`src/rtl/wash_event_gen.sv`:
```
// Event generator feeding the washer control FSM: start debounce, fill detection, phase timing, fault.
// Optional build macro WASH_PAUSE_EN adds a pause input that freezes counters and event outputs.

module wash_event_gen #(
  parameter int unsigned DEBOUNCE_CYCLES = 16,
  parameter int unsigned FULL_LEVEL      = 200,
  parameter int unsigned SHAKE_CYCLES    = 1000,
  parameter int unsigned TURN_CYCLES     = 500,
  parameter int unsigned FILL_TIMEOUT    = 4000,
  parameter int unsigned CNT_W           = 16
) (
  input  logic       clock,
  input  logic       reset_n,
  input  logic       start_btn,
  input  logic [7:0] level,
  input  logic       level_valid,
  input  logic       valve,
  input  logic       shake_mode,
  input  logic       turn_mode,
`ifdef WASH_PAUSE_EN
  input  logic       pause,
`endif
  output logic       start,
  output logic       full,
  output logic       Time,
  output logic       dry,
  output logic       fault
);

  localparam int unsigned     DebW      = $clog2(DEBOUNCE_CYCLES + 1);
  localparam logic [DebW-1:0] DebMax    = DebW'(DEBOUNCE_CYCLES);
  localparam logic [CNT_W-1:0] CntMax    = '1;
  localparam logic [CNT_W-1:0] ShakeLast = CNT_W'(SHAKE_CYCLES - 1);
  localparam logic [CNT_W-1:0] TurnLast  = CNT_W'(TURN_CYCLES - 1);
  localparam logic [CNT_W-1:0] FillLimit = CNT_W'(FILL_TIMEOUT);

  typedef enum logic [2:0] {StIdle, StFill, StShake, StTurn, StFault} phase_e;

  phase_e            phase_q, phase_d;
  logic              sync1_q, sync2_q;
  logic [DebW-1:0]   deb_q, deb_d;
  logic [CNT_W-1:0]  cnt_q, cnt_d, cnt_inc;
  logic              hit_q, hit_d;
  logic              start_q, start_d;
  logic              full_q, full_d;
  logic              time_q, time_d;
  logic              dry_q, dry_d;
  logic              fault_q;
  logic              multi, level_ok, stay, hold;
  logic              paused;

`ifdef WASH_PAUSE_EN
  assign paused = pause;
`else
  assign paused = 1'b0;
`endif

  always_comb begin
    multi    = (valve & shake_mode) | (valve & turn_mode) | (shake_mode & turn_mode);
    cnt_inc  = (cnt_q == CntMax) ? cnt_q : cnt_q + 1'b1;
    level_ok = ({24'd0, level} >= FULL_LEVEL);

    phase_d = StIdle;
    if (phase_q == StFault || multi) phase_d = StFault;
    else if (valve)                  phase_d = StFill;
    else if (shake_mode)             phase_d = StShake;
    else if (turn_mode)              phase_d = StTurn;

    // Timeout is judged on the count this edge would produce.
    if (phase_q == StFill && phase_d == StFill && !paused && !full_q && cnt_inc == FillLimit) begin
      phase_d = StFault;
    end

    stay = (phase_d == phase_q);
    hold = stay & paused;

    cnt_d = '0;
    if (stay) begin
      if (paused || phase_q == StIdle || phase_q == StFault) cnt_d = cnt_q;
      else                                                   cnt_d = cnt_inc;
    end

    // hit_q remembers that the previous valid sample was already at or above the threshold.
    hit_d  = 1'b0;
    full_d = 1'b0;
    if (phase_d == StFill) begin
      hit_d  = hit_q;
      full_d = full_q;
      if (!hold && level_valid) begin
        hit_d  = level_ok;
        full_d = full_q | (hit_q & level_ok);
      end
    end

    time_d = 1'b0;
    if (stay && phase_q == StShake) begin
      time_d = hold ? time_q : (time_q | (cnt_d == ShakeLast));
    end

    dry_d = 1'b0;
    if (stay && phase_q == StTurn) begin
      dry_d = hold ? dry_q : (dry_q | (cnt_d == TurnLast));
    end

    // Counter parks at DebMax until the button is released, so one press gives one pulse.
    if (!sync2_q)                        deb_d = '0;
    else if (paused || deb_q == DebMax)  deb_d = deb_q;
    else                                 deb_d = deb_q + 1'b1;

    start_d = sync2_q & ~paused & (deb_q == DebMax - 1'b1) & ~valve & ~shake_mode & ~turn_mode &
              (phase_q != StFault);
  end

  always_ff @(posedge clock or negedge reset_n) begin
    if (!reset_n) begin
      phase_q <= StIdle;
      sync1_q <= 1'b0;
      sync2_q <= 1'b0;
      deb_q   <= '0;
      cnt_q   <= '0;
      hit_q   <= 1'b0;
      start_q <= 1'b0;
      full_q  <= 1'b0;
      time_q  <= 1'b0;
      dry_q   <= 1'b0;
      fault_q <= 1'b0;
    end else begin
      phase_q <= phase_d;
      sync1_q <= start_btn;
      sync2_q <= sync1_q;
      deb_q   <= deb_d;
      cnt_q   <= cnt_d;
      hit_q   <= hit_d;
      start_q <= start_d;
      full_q  <= full_d;
      time_q  <= time_d;
      dry_q   <= dry_d;
      fault_q <= (phase_d == StFault);
    end
  end

  assign start = start_q;
  assign full  = full_q;
  assign Time  = time_q;
  assign dry   = dry_q;
  assign fault = fault_q;

endmodule
```
`config.mk`:
```
export PLATFORM = ihp-sg13g2
export DESIGN_NAME = wash_event_gen
export DESIGN_NICKNAME = d
export VERILOG_FILES = /design/src/rtl/wash_event_gen.sv
export SDC_FILE = /design/constraint.sdc
export NUM_CORES = 1
export LEC_CHECK = 0
export ABC_AREA = 1
export BUFFER_PORTS_ARGS = -buffer_cell sg13g2_buf_2
export CAP_MARGIN = 20
export CORE_MARGIN = 24
export CORE_UTILIZATION = 45
export DETAILED_ROUTE_END_ITERATION = 8
export PLACE_DENSITY = 0.68
export SETUP_SLACK_MARGIN = 0.05
export SYNTH_ARGS = -nofsm -noshare
export SYNTH_HDL_FRONTEND = slang
export SYNTH_SLANG_ARGS = --single-unit
```
`constraint.sdc`:
```
create_clock -name clock -period 3.03 [get_ports clock]
set_input_delay 0.606 -clock clock [delete_from_list [all_inputs] [get_ports clock]]
set_output_delay 0.606 -clock clock [all_outputs]
set_load 0.02 [all_outputs]
```
# Word level (Yosys, flattened, before mapping)
# Cells that the tools add are included.
[word_totals] regBits=32 out_inout_bits=5 word_cells=73
[classes] n_addsub=2 n_lt_le_gt_ge=1 eq_ne=17 muxes=16 bitwise_logic=17 reduce_logical=9
[op_table] cell="16-bit two-way mux" n=3
[op_table] cell="16-bit by 1-bit adder with 16-bit output (second input constant)" n=1
[op_table] cell="16-bit by 10-bit equality test with 1-bit output (second input constant)" n=1
[op_table] cell="16-bit by 12-bit equality test with 1-bit output (second input constant)" n=1
[op_table] cell="16-bit equality test (second input constant)" n=1
[op_table] cell="16-bit by 9-bit equality test with 1-bit output (second input constant)" n=1
[op_table] cell="5-bit two-way mux" n=2
[op_table] cell="1-bit AND" n=9
[op_table] cell="3-bit by 1-bit equality test with 1-bit output (second input constant)" n=3
[op_table] cell="8-bit >= comparator (second input constant)" n=1
[op_table] cell="3-bit by 2-bit equality test with 1-bit output (second input constant)" n=2
[op_table] cell="3-bit equality test (second input constant)" n=2
[op_table] cell="1-bit two-way mux" n=6
[op_table] cell="2-bit two-way mux" n=3
[op_table] cell="3-bit two-way mux" n=2
[op_table] cell="5-bit by 1-bit adder with 5-bit output (second input constant)" n=1
[op_table] cell="5-bit by 4-bit equality test with 1-bit output (second input constant)" n=1
[op_table] cell="5-bit equality test (second input constant)" n=1
[op_table] cell="1-bit logical AND" n=5
[op_table] cell="1-bit OR" n=5
[op_table] cell="2-bit != test (second input constant)" n=2
[op_table] cell="3-bit equality test" n=1
[op_table] cell="3-bit logical NOT" n=1
[op_table] cell="3-bit != test (second input constant)" n=1
[op_table] cell="3 further kinds" n=6

# Longest topological paths before layout
# Gate-level depths: netlist of the first run.
[logic_depth] depth_word=15 ltp_mapped=19 ltp_nobuf=18

# Worst setup path before layout of the first run
# No wires, ideal clock.
[synth_path] kind="input to register" startpoint="input port valve" endpoint="register dry_q, in the netlist dry" t_arrival_ns=1.719 required_ns=2.907 path_slack_ns=1.187 stages=16 path_cell_list="inv_1 nor4_1 nand2_1 nor4_1 nor2b_1 nand2_2 nand2_2 nand2_1 nand2_2 nand3_1 buf_4 nor3_2 nand2_1 nor2_1 nand2_1 a21oi_2"
[synth_via] elab_chain_cells=15
[synth_rtl] item="from (decl)" line_no="17" source="input logic valve,"
[synth_rtl] item="1-bit AND" line_no="59" source="multi = (valve & shake_mode) | (valve & turn_mode) | (shake_mode & turn_mode);"
[synth_rtl] item="1-bit OR (2 in a row)" line_no="59"
[synth_rtl] item="1-bit logical OR" line_no="64" source="if (phase_q == StFault || multi) phase_d = StFault;"
[synth_rtl] item="3-bit two-way mux *" line_no="64"
[synth_rtl] item="3-bit by 1-bit equality test with 1-bit output" line_no="70" source="if (phase_q == StFill && phase_d == StFill && !paused && !full_q && cnt_inc == FillLimit) begin"
[synth_rtl] item="1-bit logical AND (3 in a row)" line_no="70"
[synth_rtl] item="3-bit two-way mux *" line_no="70"
[synth_rtl] item="named net phase_d[2]" line_no="39" source="phase_e phase_q, phase_d;"
[synth_rtl] item="3-bit equality test *" line_no="74" source="stay = (phase_d == phase_q);"
[synth_rtl] item="16-bit two-way mux" line_no="78" source="if (stay) begin"
[synth_rtl] item="16-bit by 9-bit equality test with 1-bit output" line_no="102" source="dry_d = hold ? dry_q : (dry_q | (cnt_d == TurnLast));"
[synth_rtl] item="1-bit OR" line_no="102"
[synth_rtl] item="1-bit two-way mux *" line_no="101" source="if (stay && phase_q == StTurn) begin"
[synth_rtl] item="named net dry_d" line_no="47" source="logic dry_q, dry_d;"
[synth_rtl] item="to (signal assigned)" line_no="137" source="dry_q <= dry_d;"
[synth_rtl] item="to (decl)" line_no="47"
# Mark *: on every way through the listed nets, which the timed path passes. The rest lies on a longest branch.
# A chain may end at the register's enable or synchronous reset.

# Final worst setup path of the first run
[layout_path] startpoint="register cnt_q[2]" endpoint="register dry_q, in the netlist dry"
[layout_via] elab_chain_cells=10
[layout_rtl] item="from (decl)" line_no="42" source="logic [CNT_W-1:0] cnt_q, cnt_d, cnt_inc;"
[layout_rtl] item="from (signal assigned)" line_no="132" source="cnt_q <= cnt_d;"
[layout_rtl] item="16-bit by 1-bit adder with 16-bit output / 16-bit equality test (equally long branches)" line_no="60" source="cnt_inc = (cnt_q == CntMax) ? cnt_q : cnt_q + 1'b1;"
[layout_rtl] item="16-bit two-way mux" line_no="60"
[layout_rtl] item="16-bit by 12-bit equality test with 1-bit output" line_no="70"
[layout_rtl] item="1-bit logical AND" line_no="70"
[layout_rtl] item="3-bit two-way mux" line_no="70"
[layout_rtl] item="3-bit equality test" line_no="74"
[layout_rtl] item="16-bit two-way mux" line_no="78"
[layout_rtl] item="16-bit by 9-bit equality test with 1-bit output" line_no="102"
[layout_rtl] item="1-bit OR" line_no="102"
[layout_rtl] item="1-bit two-way mux *" line_no="101"
[layout_rtl] item="named net dry_d" line_no="47"
# Marked as above.

==> results of run 1 <==
## worst max-delay path: cells and delay by family (launching register included)
| kind | cells | cell delay, ns |
|---|---|---|
| compound gates | 1 | 0.06 |
| flops | 1 | 0.21 |
| simple gates | 14 | 1.70 |
| buf+inv | 1 | 0.18 |
## cell type report
| type | instances | area share (%) |
|---|---|---|
| Sequential cell | 31 | 44.3 |
| Clock buffer | 9 | 3.81 |
| Clock inverter | 1 | 0.159 |
| Timing Repair Buffer | 23 | 5.71 |
| Inverter | 34 | 5.45 |
| Multi-Input combinational cell | 150 | 40.6 |
## stage by stage
| stage | setup slack, ns | cell area [µm²] | utilization [%] | hold WS, ns | std cells |
|---|---|---|---|---|---|
| 3_3_place_gp | 0.688 | 3290 | 50.0 | 0.185 | 238 |
| 6_report | 0.740 | 3430 | 52.0 | 0.203 | 248 |
| 5_1_grt | 0.489 | 3430 | 52.0 | 0.209 | 248 |
| 3_5_place_dp | 0.670 | 3290 | 50.0 | 0.186 | 238 |
| 2_1_floorplan | 1.19 | 3130 | - | 0.184 | 218 |
| 4_1_cts | 0.740 | 3430 | 52.0 | 0.207 | 248 |
## sequential cells by signal, indices dropped and copies added, names as in the netlist
register  cells
phase_q       2
start         1
full          1
sync2_q       1
deb_q         5
dry           1
cnt_q        16
sync1_q       1
hit_q         1
fault         1
Time          1
## layout by cell type, fill, tap and decap left out, drive strengths merged
cell type / netlist / final
nand2: 39 / 39
inv: 34 / 35
buf: 3 / 32
dfrbpq: 31 / 31
nor2: 25 / 25
a21oi: 15 / 15
nor2b: 13 / 13
nand3: 12 / 12
nor3: 11 / 11
nand2b: 7 / 7
xnor2: 6 / 6
o21ai: 6 / 6
nand4: 3 / 3
nand3b: 3 / 3
nor4: 3 / 3
xor2: 2 / 2
and2: 2 / 2
a21o: 1 / 1
a22oi: 1 / 1
and4: 1 / 1
## worst paths after layout
| path | endpoint | slack [ns] | cells past startpoint |
|---|---|---|---|
| min reg2reg | sync2_q$_DFF_PN0_ | 0.20 | 0 |
| max in group asynchronous | dry$_DFF_PN0_ | 1.94 | 3 |
| max reg2reg | dry$_DFF_PN0_ | 0.74 | 16 |
| max | dry$_DFF_PN0_ | 0.74 | 16 |
| min | sync2_q$_DFF_PN0_ | 0.20 | 0 |
| min in group asynchronous | deb_q[0]$_DFFE_PN0P_ | 0.60 | 1 |
## cell families (layout without fill, tap and decap cells)
| kind of cell | Yosys count | count (layout) | synth area share, % |
|---|---|---|---|
| simple gates | 119 | 119 | 33.8 |
| buf+inv | 37 | 67 | 6.91 |
| flops | 31 | 31 | 48.6 |
| compound gates | 23 | 23 | 7.02 |
| xor+xnor | 8 | 8 | 3.71 |
## layer usage
layer	wire length, µm	vias up
Metal1	-	780
Metal2	3040	583
Metal3	2040	21
Metal4	97	0
Metal5	0	-
## power groups by stage
stage               Clock (µW)  Sequential (µW)  Combinational, µW
floorplan                    0              621                138
global placement             0              624                181
detailed placement           0              624                181
CTS                        216              618                182
global route               234              621                206
finish                     208              619                183
==> impl_metrics.py, run 1 <==
metrics = {
    "cts": {
        "h-tree-depth": 3,
        "ctsHoldBuffers": 0,
        "cts_made_buffers": 9,
        "cts_sinks": 31,
        "post_cts.repair.setup_buffers": 0,
        "cts_buffer_depth": 2,
        "cts_resized": 0,
        "clk_pin_slew_ns": 0.04,
        "cts_root_buffer": "buf_4",
        "cts_tree": "built",
        "insertion_delay_ns": 0.22,
    },
    "worst_setup_path": {
        "path_cells": "nand2_2, nor2b_2, nand4_1, nor3_2, nand2_2, nand2_1, nand2_1, nand2_2, nand3_1, nand2_2, nand3_1, buf_1, nor3_2, nor2b_1, nand2_1, a21oi_2",
        "critical_path_arrival_ns": 2.38,
        "crit_start": "cnt_q[2]$_DFF_PN0_",
        "critical-path-slowest-cell": "nand3_1",
        "cpMostUsedCell": "nand2_2",
        "critical_path.max_stage_delay_ns": 0.29,
        "path_max_fanout": 6,
        "cp-start-kind": "flop",
        "critPathRequiredTime_ns": 3.12,
        "r2r-start": "cnt_q[2]$_DFF_PN0_",
        "critPathCaptureType": "flop",
        "path_class": "flop to flop",
    },
    "yosys": {
        "synth_area_leader_cell": "dfrbpq_1",
        "synthCells": 218,
        "syn_area_um2": 3130,
        "synth_ff_type": "dfrbpq_1",
        "ys_ff_latch": 31,
        "synth_common_cells": "inv_1, nand2_1, dfrbpq_1",
        "yosys.cell_types.count": 27,
        "yosysWarnings": 1,
        "synth_area_leaders": "dfrbpq_1, nand2_1, inv_1",
        "synth_area_per_cell_um2": 14.3,
        "synth_top_area_share_pct": 48.6,
        "ys_seq_area_share_pct": 48.6,
        "syn_nets": 233,
    },
    "sta": {
        "skew_ns": 0.00584,
        "relSlewSlack_pct": 86.8,
        "setup_viol": 0,
        "fin_crit_ns": 2.29,
        "drv_fanout": 0,
        "max_freq_mhz": 437,
        "setup_tns_ns": 0,
        "tightest_slew_ns": 0.332,
        "finalMaxSlewViolations": 0,
        "finalCritPeriodShare_pct": 75.6,
        "rsz0062_at_grt": "false",
        "hold_viol_final": 0,
    },
    "pwr": {
        "ir_worst_vdd_v": 0.00455,
        "p_leak_uw": 0.207,
        "combPwrFrac_pct": 18.1,
        "internal_power_uw": 769,
        "power.total_uw": 1010,
        "p_sw_share_pct": 23.8,
        "switching_power_uw": 241,
        "clockPowerShare_pct": 20.6,
        "p_per_area_nw_per_um2": 295,
        "pwr-share-seq_pct": 61.3,
    },
    "floorplan": {
        "ios": 20,
        "core_area_um2": 6590,
        "tap_cells": 0,
        "die_w_um": 131,
        "start_util_pct": 47.4,
        "placementRows": 21,
        "die_area_um2": 17300,
        "die_y_um": 131,
    },
    "drt": {
        "firstDrtPassIters": 4,
        "postRouteAntennaNets": 0,
        "drc": 0,
        "drt_iter0_markers": 90,
        "vias_per_cell": 5.58,
        "routed_wl_mm": 5.18,
        "via_count": 1384,
        "wl_per_cell_um": 20.9,
    },
    "global_route": {
        "grt_use_metal3_pct": 6.63,
        "track_usage_pct": 4.42,
        "gr-total-overflow": 0,
        "grt_pass1_wl_mm": 8.62,
        "antenna_found_initial": 0,
        "grt_pass1_vias": 1438,
        "gr-max-usage-layer": "Metal2",
        "metal4_usage_pct": 0,
        "metal2_usage_pct": 11.6,
        "grt_max_degree": 9,
    },
    "final_layout": {
        "nNetsFinal": 264,
        "multi_input_area_um2": 1390,
        "areaGrowthSynthToFinish_pct": 9.69,
        "regArea_um2": 1520,
        "antenna_cells": 0,
        "fillers": 400,
        "layout-drive-gt1-share_pct": 16.5,
    },
    "placed_design": {
        "gp_congestion": 0.461,
        "port_buffers": 16,
        "hpwl_mm": 4.04,
    },
    "worst_hold_path": {
        "hold_class": "flop to flop",
        "hold_path_startpoint": "sync1_q$_DFF_PN0_",
    },
    "status": {
        "status": "finished clean",
    },
    "run": {
        "max_cap_viol_count": 0,
    },
}
Power figures use the tool's default switching activity.
==> inputs of run 2 (changes only) <==
Settings changed: PLACE_DENSITY 0.68 to 0.71.
Clock period 3.03 ns to 1.95 ns, I/O delays scaled along.
==> impl_metrics.py, run 2 (same netlist as run 1, synthesis figures left out) <==
metrics = {
    "status": {
        "status": "finished clean",
    },
    "final_layout": {
        "largest_reg_flops": 16,
        "areaGrowthSynthToFinish_pct": 15.3,
        "most-common-layout-cells": "inv_1, dfrbpq_1, nand2_1",
        "layout_commonest_cell": "inv_1",
        "fin_area_um2": 3600,
        "top_regs": "cnt_q: 16 flops, deb_q: 5 flops, phase_q: 2 flops",
        "utilization_pct": 54.7,
        "nNetsFinal": 281,
        "layout-drive-gt1-share_pct": 19.6,
        "fillers": 400,
        "regMostFlops": "cnt_q",
        "antenna_cells": 0,
    },
    "cts": {
        "cts_tree": "built",
        "cts_root_buffer": "buf_4",
        "cts_sinks": 31,
        "insertion_delay_ns": 0.23,
        "cts_buffer_depth": 2,
        "clk_pin_slew_ns": 0.04,
        "cts_made_buffers": 9,
        "h-tree-depth": 3,
    },
    "sta": {
        "relSlewSlack_pct": 91.3,
        "rsz0062_at_grt": "true",
        "drv_fanout": 0,
        "skew_ns": 0.00492,
        "setup_viol": 0,
        "finalCritPeriodShare_pct": 99.2,
        "fin_crit_ns": 1.93,
        "finalMaxSlewViolations": 0,
        "tightest_slew_ns": 0.219,
        "max_freq_mhz": 517,
        "hold_viol_final": 0,
    },
    "run": {
        "max_cap_viol_count": 0,
    },
    "global_route": {
        "track_usage_pct": 4.34,
        "gr-total-overflow": 0,
        "grt_pass1_vias": 1471,
        "grt_pass1_wl_mm": 8.28,
        "antenna_found_initial": 0,
        "grt_max_degree": 9,
    },
    "worst_setup_path": {
        "critPathRequiredTime_ns": 2.05,
        "path_max_fanout": 8,
        "cp-start-kind": "flop",
        "path_class": "flop to flop",
        "critical_path_arrival_ns": 2.04,
        "critPathCaptureType": "flop",
    },
    "pwr": {
        "p_sw_share_pct": 23.6,
        "p_per_area_nw_per_um2": 449,
        "p_leak_uw": 0.196,
        "clockPowerShare_pct": 19.5,
        "ir_worst_vdd_v": 0.00501,
        "internal_power_uw": 1240,
        "switching_power_uw": 383,
        "combPwrFrac_pct": 21.2,
        "pwr-share-seq_pct": 59.4,
    },
    "floorplan": {
        "die_y_um": 131,
        "ios": 20,
        "die_w_um": 131,
        "placementRows": 21,
        "core_area_um2": 6590,
        "tap_cells": 0,
        "start_util_pct": 47.4,
        "die_area_um2": 17300,
    },
    "worst_hold_path": {
        "hold_class": "flop to flop",
    },
    "placed_design": {
        "place_area_um2": 3370,
        "port_buffers": 16,
        "gp_congestion": 0.461,
        "hpwl_mm": 4.02,
    },
    "drt": {
        "routed_wl_mm": 5.23,
        "drc": 0,
        "postRouteAntennaNets": 0,
        "vias_per_cell": 5.53,
        "drt_iter0_markers": 62,
        "firstDrtPassIters": 4,
        "via_count": 1465,
        "wl_per_cell_um": 19.7,
    },
}
==> run 2: changes by cell type in the layout (fill, tap and decap cells not counted) <==
cell	change
dfrbpq_2	+2
a21oi_2	+1
dfrbpq_1	-2
nor2_2	+1
nand2_1	-6
nand2_2	+6
nor2_1	-1
buf_1	+16
buf_8	+1
a21oi_1	-1
==> run 2: final cells by class <==
type,instances,area (µm²),share of cell area [%]
Sequential cell,31,1520,42.2
Multi-Input combinational cell,150,1420,39.5
Timing Repair Buffer,40,336,9.32
Inverter,34,187,5.19
Clock buffer,9,131,3.63
Clock inverter,1,5.44,0.151
==> run 2: worst max-delay path, stage by stage (launching register included) <==
cell and delay, ns:
dfrbpq_2 0.20, nand2_2 0.06, nor2b_2 0.07, nand4_1 0.19, nor3_2 0.20, nand4_1 0.15, nand2_2 0.08, nand2_2 0.08
nand2_2 0.05, nand2_2 0.05, nand2_2 0.04, nand3_1 0.13, buf_8 0.12, nor3_2 0.11, nand2_1 0.09, nor2_2 0.08
nand2_2 0.06, a21oi_2 0.06
==> run 2: per-layer routing <==
layer	up-vias	wire length [µm]	global-route usage, %
Metal2	623	2920	10.5
Metal4	0	148	0
Metal5	-	0	0
Metal3	30	2160	7.18
Metal1	812	-	-
==> run 2: timing repair <==
action / CTS / global route
setup endpoints to repair: 0 / 2
setup buffers: 0 / 9
hold buffers: 0 / 0
gates resized for setup: 0 / 10
==> run 2: worst paths after layout <==
kind                                     from                   end  slack [ns]  depth (start not counted)
setup reg to reg           cnt_q[2]$_DFF_PN0_        Time$_DFF_PN0_        0.02                         17
min in group asynchronous             reset_n  deb_q[0]$_DFFE_PN0P_        0.39                          1
max in group asynchronous             reset_n         dry$_DFF_PN0_        1.11                          3
hold reg to reg             sync1_q$_DFF_PN0_     sync2_q$_DFF_PN0_        0.20                          0
setup / recovery           cnt_q[2]$_DFF_PN0_        Time$_DFF_PN0_        0.02                         17
hold / removal              sync1_q$_DFF_PN0_     sync2_q$_DFF_PN0_        0.20                          0
==> run 2: power groups by stage <==
| stage | logic (µW) | clock network, µW | registers (µW) |
|---|---|---|---|
| floorplan | 214 | 0 | 966 |
| global placement | 324 | 0 | 970 |
| detailed placement | 326 | 0 | 970 |
| CTS | 328 | 323 | 961 |
| global route | 386 | 349 | 968 |
| finish | 343 | 315 | 962 |
==> run 2: stage by stage <==
step	setup slack (ns)	hold WS, ns	TNS [ns]	cells	total power [µW]
finish	0.0153	0.196	0	265	1620
global route	-0.110	0.197	-0.196	265	1700
CTS	0.0627	0.194	0	256	1610
detailed placement	0.0552	0.187	0	246	1300
global placement	0.0622	0.190	0	246	1290
floorplan	0.288	0.184	0	218	1180
==> inputs of run 3 (changes only) <==
Settings changed: SETUP_SLACK_MARGIN 0.05 to 0.15.
==> impl_metrics.py, run 3 (same netlist as run 1, synthesis figures left out) <==
metrics = {
    "pwr": {
        "switching_power_uw": 399,
        "internal_power_uw": 1270,
        "p_sw_share_pct": 23.9,
        "pwr-share-seq_pct": 57.6,
        "p_leak_uw": 0.189,
        "power.total_uw": 1670,
        "clockPowerShare_pct": 18.9,
        "ir_worst_vdd_v": 0.00670,
        "p_per_area_nw_per_um2": 446,
        "combPwrFrac_pct": 23.5,
    },
    "cts": {
        "cts_buffer_depth": 2,
        "clk_pin_slew_ns": 0.04,
        "cts_tree": "built",
        "cts_sinks": 31,
        "cts_made_buffers": 9,
        "insertion_delay_ns": 0.22,
        "ctsHoldBuffers": 0,
        "h-tree-depth": 3,
        "cts_root_buffer": "buf_4",
    },
    "status": {
        "status": "finished clean",
    },
    "drt": {
        "wl_per_cell_um": 19.9,
        "postRouteAntennaNets": 0,
        "drt_iter0_markers": 67,
        "routed_wl_mm": 5.55,
        "firstDrtPassIters": 4,
        "via_count": 1550,
        "drc": 0,
        "vias_per_cell": 5.56,
    },
    "global_route": {
        "metal4_usage_pct": 0,
        "grt_pass1_wl_mm": 8.85,
        "grt_max_degree": 9,
        "gr-max-usage-layer": "Metal2",
        "grt_use_metal3_pct": 7.34,
        "antenna_found_initial": 0,
        "track_usage_pct": 4.60,
        "gr-total-overflow": 0,
        "grt_pass1_vias": 1550,
        "metal2_usage_pct": 11.5,
    },
    "placed_design": {
        "dp_slack_ns": 0.0552,
        "place_inst": 246,
        "hpwl_mm": 4.02,
        "gp_congestion": 0.461,
        "port_buffers": 16,
    },
    "worst_hold_path": {
        "hold_class": "flop to flop",
        "hold_path_end": "sync2_q$_DFF_PN0_",
        "min_path_cells": 0,
        "hold_path_startpoint": "sync1_q$_DFF_PN0_",
    },
    "final_layout": {
        "utilization_pct": 56.9,
        "fillers": 393,
        "nNetsFinal": 295,
        "areaGrowthSynthToFinish_pct": 19.9,
        "regMostFlops": "cnt_q",
        "layout-drive-gt1-share_pct": 24.0,
        "antenna_cells": 0,
        "most-common-layout-cells": "inv_1, buf_1, dfrbpq_1",
        "top_regs": "cnt_q: 16 flops, deb_q: 5 flops, phase_q: 2 flops",
        "layout_commonest_cell": "inv_1",
        "final_cells": 279,
        "largest_reg_flops": 16,
    },
    "worst_setup_path": {
        "path_max_fanout": 6,
        "r2r-end": "Time$_DFF_PN0_",
        "critical-path-slowest-cell": "dfrbpq_2",
        "reg2regPathDepth": 17,
        "critical_path.max_stage_delay_ns": 0.19,
        "path_class": "flop to flop",
        "critical_path_arrival_ns": 1.97,
        "cp-start-kind": "flop",
        "path_cells": "nand2_2, nor2b_2, nand4_1, nor3_2, nand4_1, nand2_2, nand2_2, nand2_2, nand2_2, nand2_2, nand3_1, buf_8, nor3_2, nand2_1, nor2_2, nand2_2, a21oi_2",
        "cpMostUsedCell": "nand2_2",
        "crit_start": "cnt_q[2]$_DFF_PN0_",
        "r2r_setup_slack_ns": 0.08,
        "critPathCaptureType": "flop",
        "r2r-start": "cnt_q[2]$_DFF_PN0_",
        "critPathRequiredTime_ns": 2.05,
    },
    "sta": {
        "skew_ns": 0.00431,
        "worst_slack_ns": 0.0778,
        "rsz0062_at_grt": "true",
        "finalMaxSlewViolations": 0,
        "relSlewSlack_pct": 91.4,
        "tightest_slew_ns": 0.216,
        "finalCritPeriodShare_pct": 96.0,
        "setup_tns_ns": 0,
        "setup_viol": 0,
        "max_freq_mhz": 534,
        "drv_fanout": 0,
        "hold_viol_final": 0,
        "fin_crit_ns": 1.87,
    },
    "floorplan": {
        "die_area_um2": 17300,
        "core_area_um2": 6590,
        "die_w_um": 131,
        "tap_cells": 0,
        "placementRows": 21,
        "ios": 20,
        "die_y_um": 131,
        "start_util_pct": 47.4,
    },
    "run": {
        "max_cap_viol_count": 0,
    },
}
run 3: worst max path at each step:
stage	endpoint	slack, ns	cells past startpoint
after floorplan	dry$_DFF_PN0_	0.29	17
after global placement	dry$_DFF_PN0_	0.06	16
after detailed placement	Time$_DFF_PN0_	0.06	17
after CTS	dry$_DFF_PN0_	0.15	16
after global routing	dry$_DFF_PN0_	-0.04	15
final	Time$_DFF_PN0_	0.08	17
run 3: what timing repair did:
action / 4_1_cts / 5_1_grt
pin swaps: 4 / 10
setup buffers: 17 / 6
resized for setup: 6 / 20
setup endpoints to repair: 2 / 12
run 3: stage by stage:
stage | hold WS (ns) | cell area [µm²]
after floorplan | 0.184 | 3130
after CTS | 0.194 | 3640
after detailed placement | 0.187 | 3370
after global routing | 0.198 | 3750
after global placement | 0.190 | 3370
final | 0.194 | 3750
run 3: power groups by stage:
| stage | registers, µW | clock network, µW | logic (µW) |
|---|---|---|---|
| after CTS | 962 | 323 | 361 |
| after global routing | 967 | 347 | 439 |
| after floorplan | 966 | 0 | 214 |
| final | 962 | 315 | 393 |
| after detailed placement | 970 | 0 | 326 |
| after global placement | 970 | 0 | 324 |
run 3: cell type report:
class	count	area [µm²]	share of cell area [%]
clock inverters	1	5.44	0.145
inverters	34	189	5.03
clock buffers	9	131	3.49
flip-flops and latches	31	1520	40.7
repair buffers	54	455	12.1
multi-input cells	150	1440	38.5
run 3: critical path: cells and delay by family, from the launching register on:
family / cells / cell delay [ns]
flops: 1 / 0.19
simple gates: 15 / 1.39
buf+inv: 1 / 0.11
compound gates: 1 / 0.06
run 3: per-layer routing:
layer	vias up	wire length (µm)	part of all wire [%]
Metal5	-	0	0
Metal4	0	273	4.9
Metal3	45	2230	40
Metal2	665	3050	55
Metal1	840	-	-
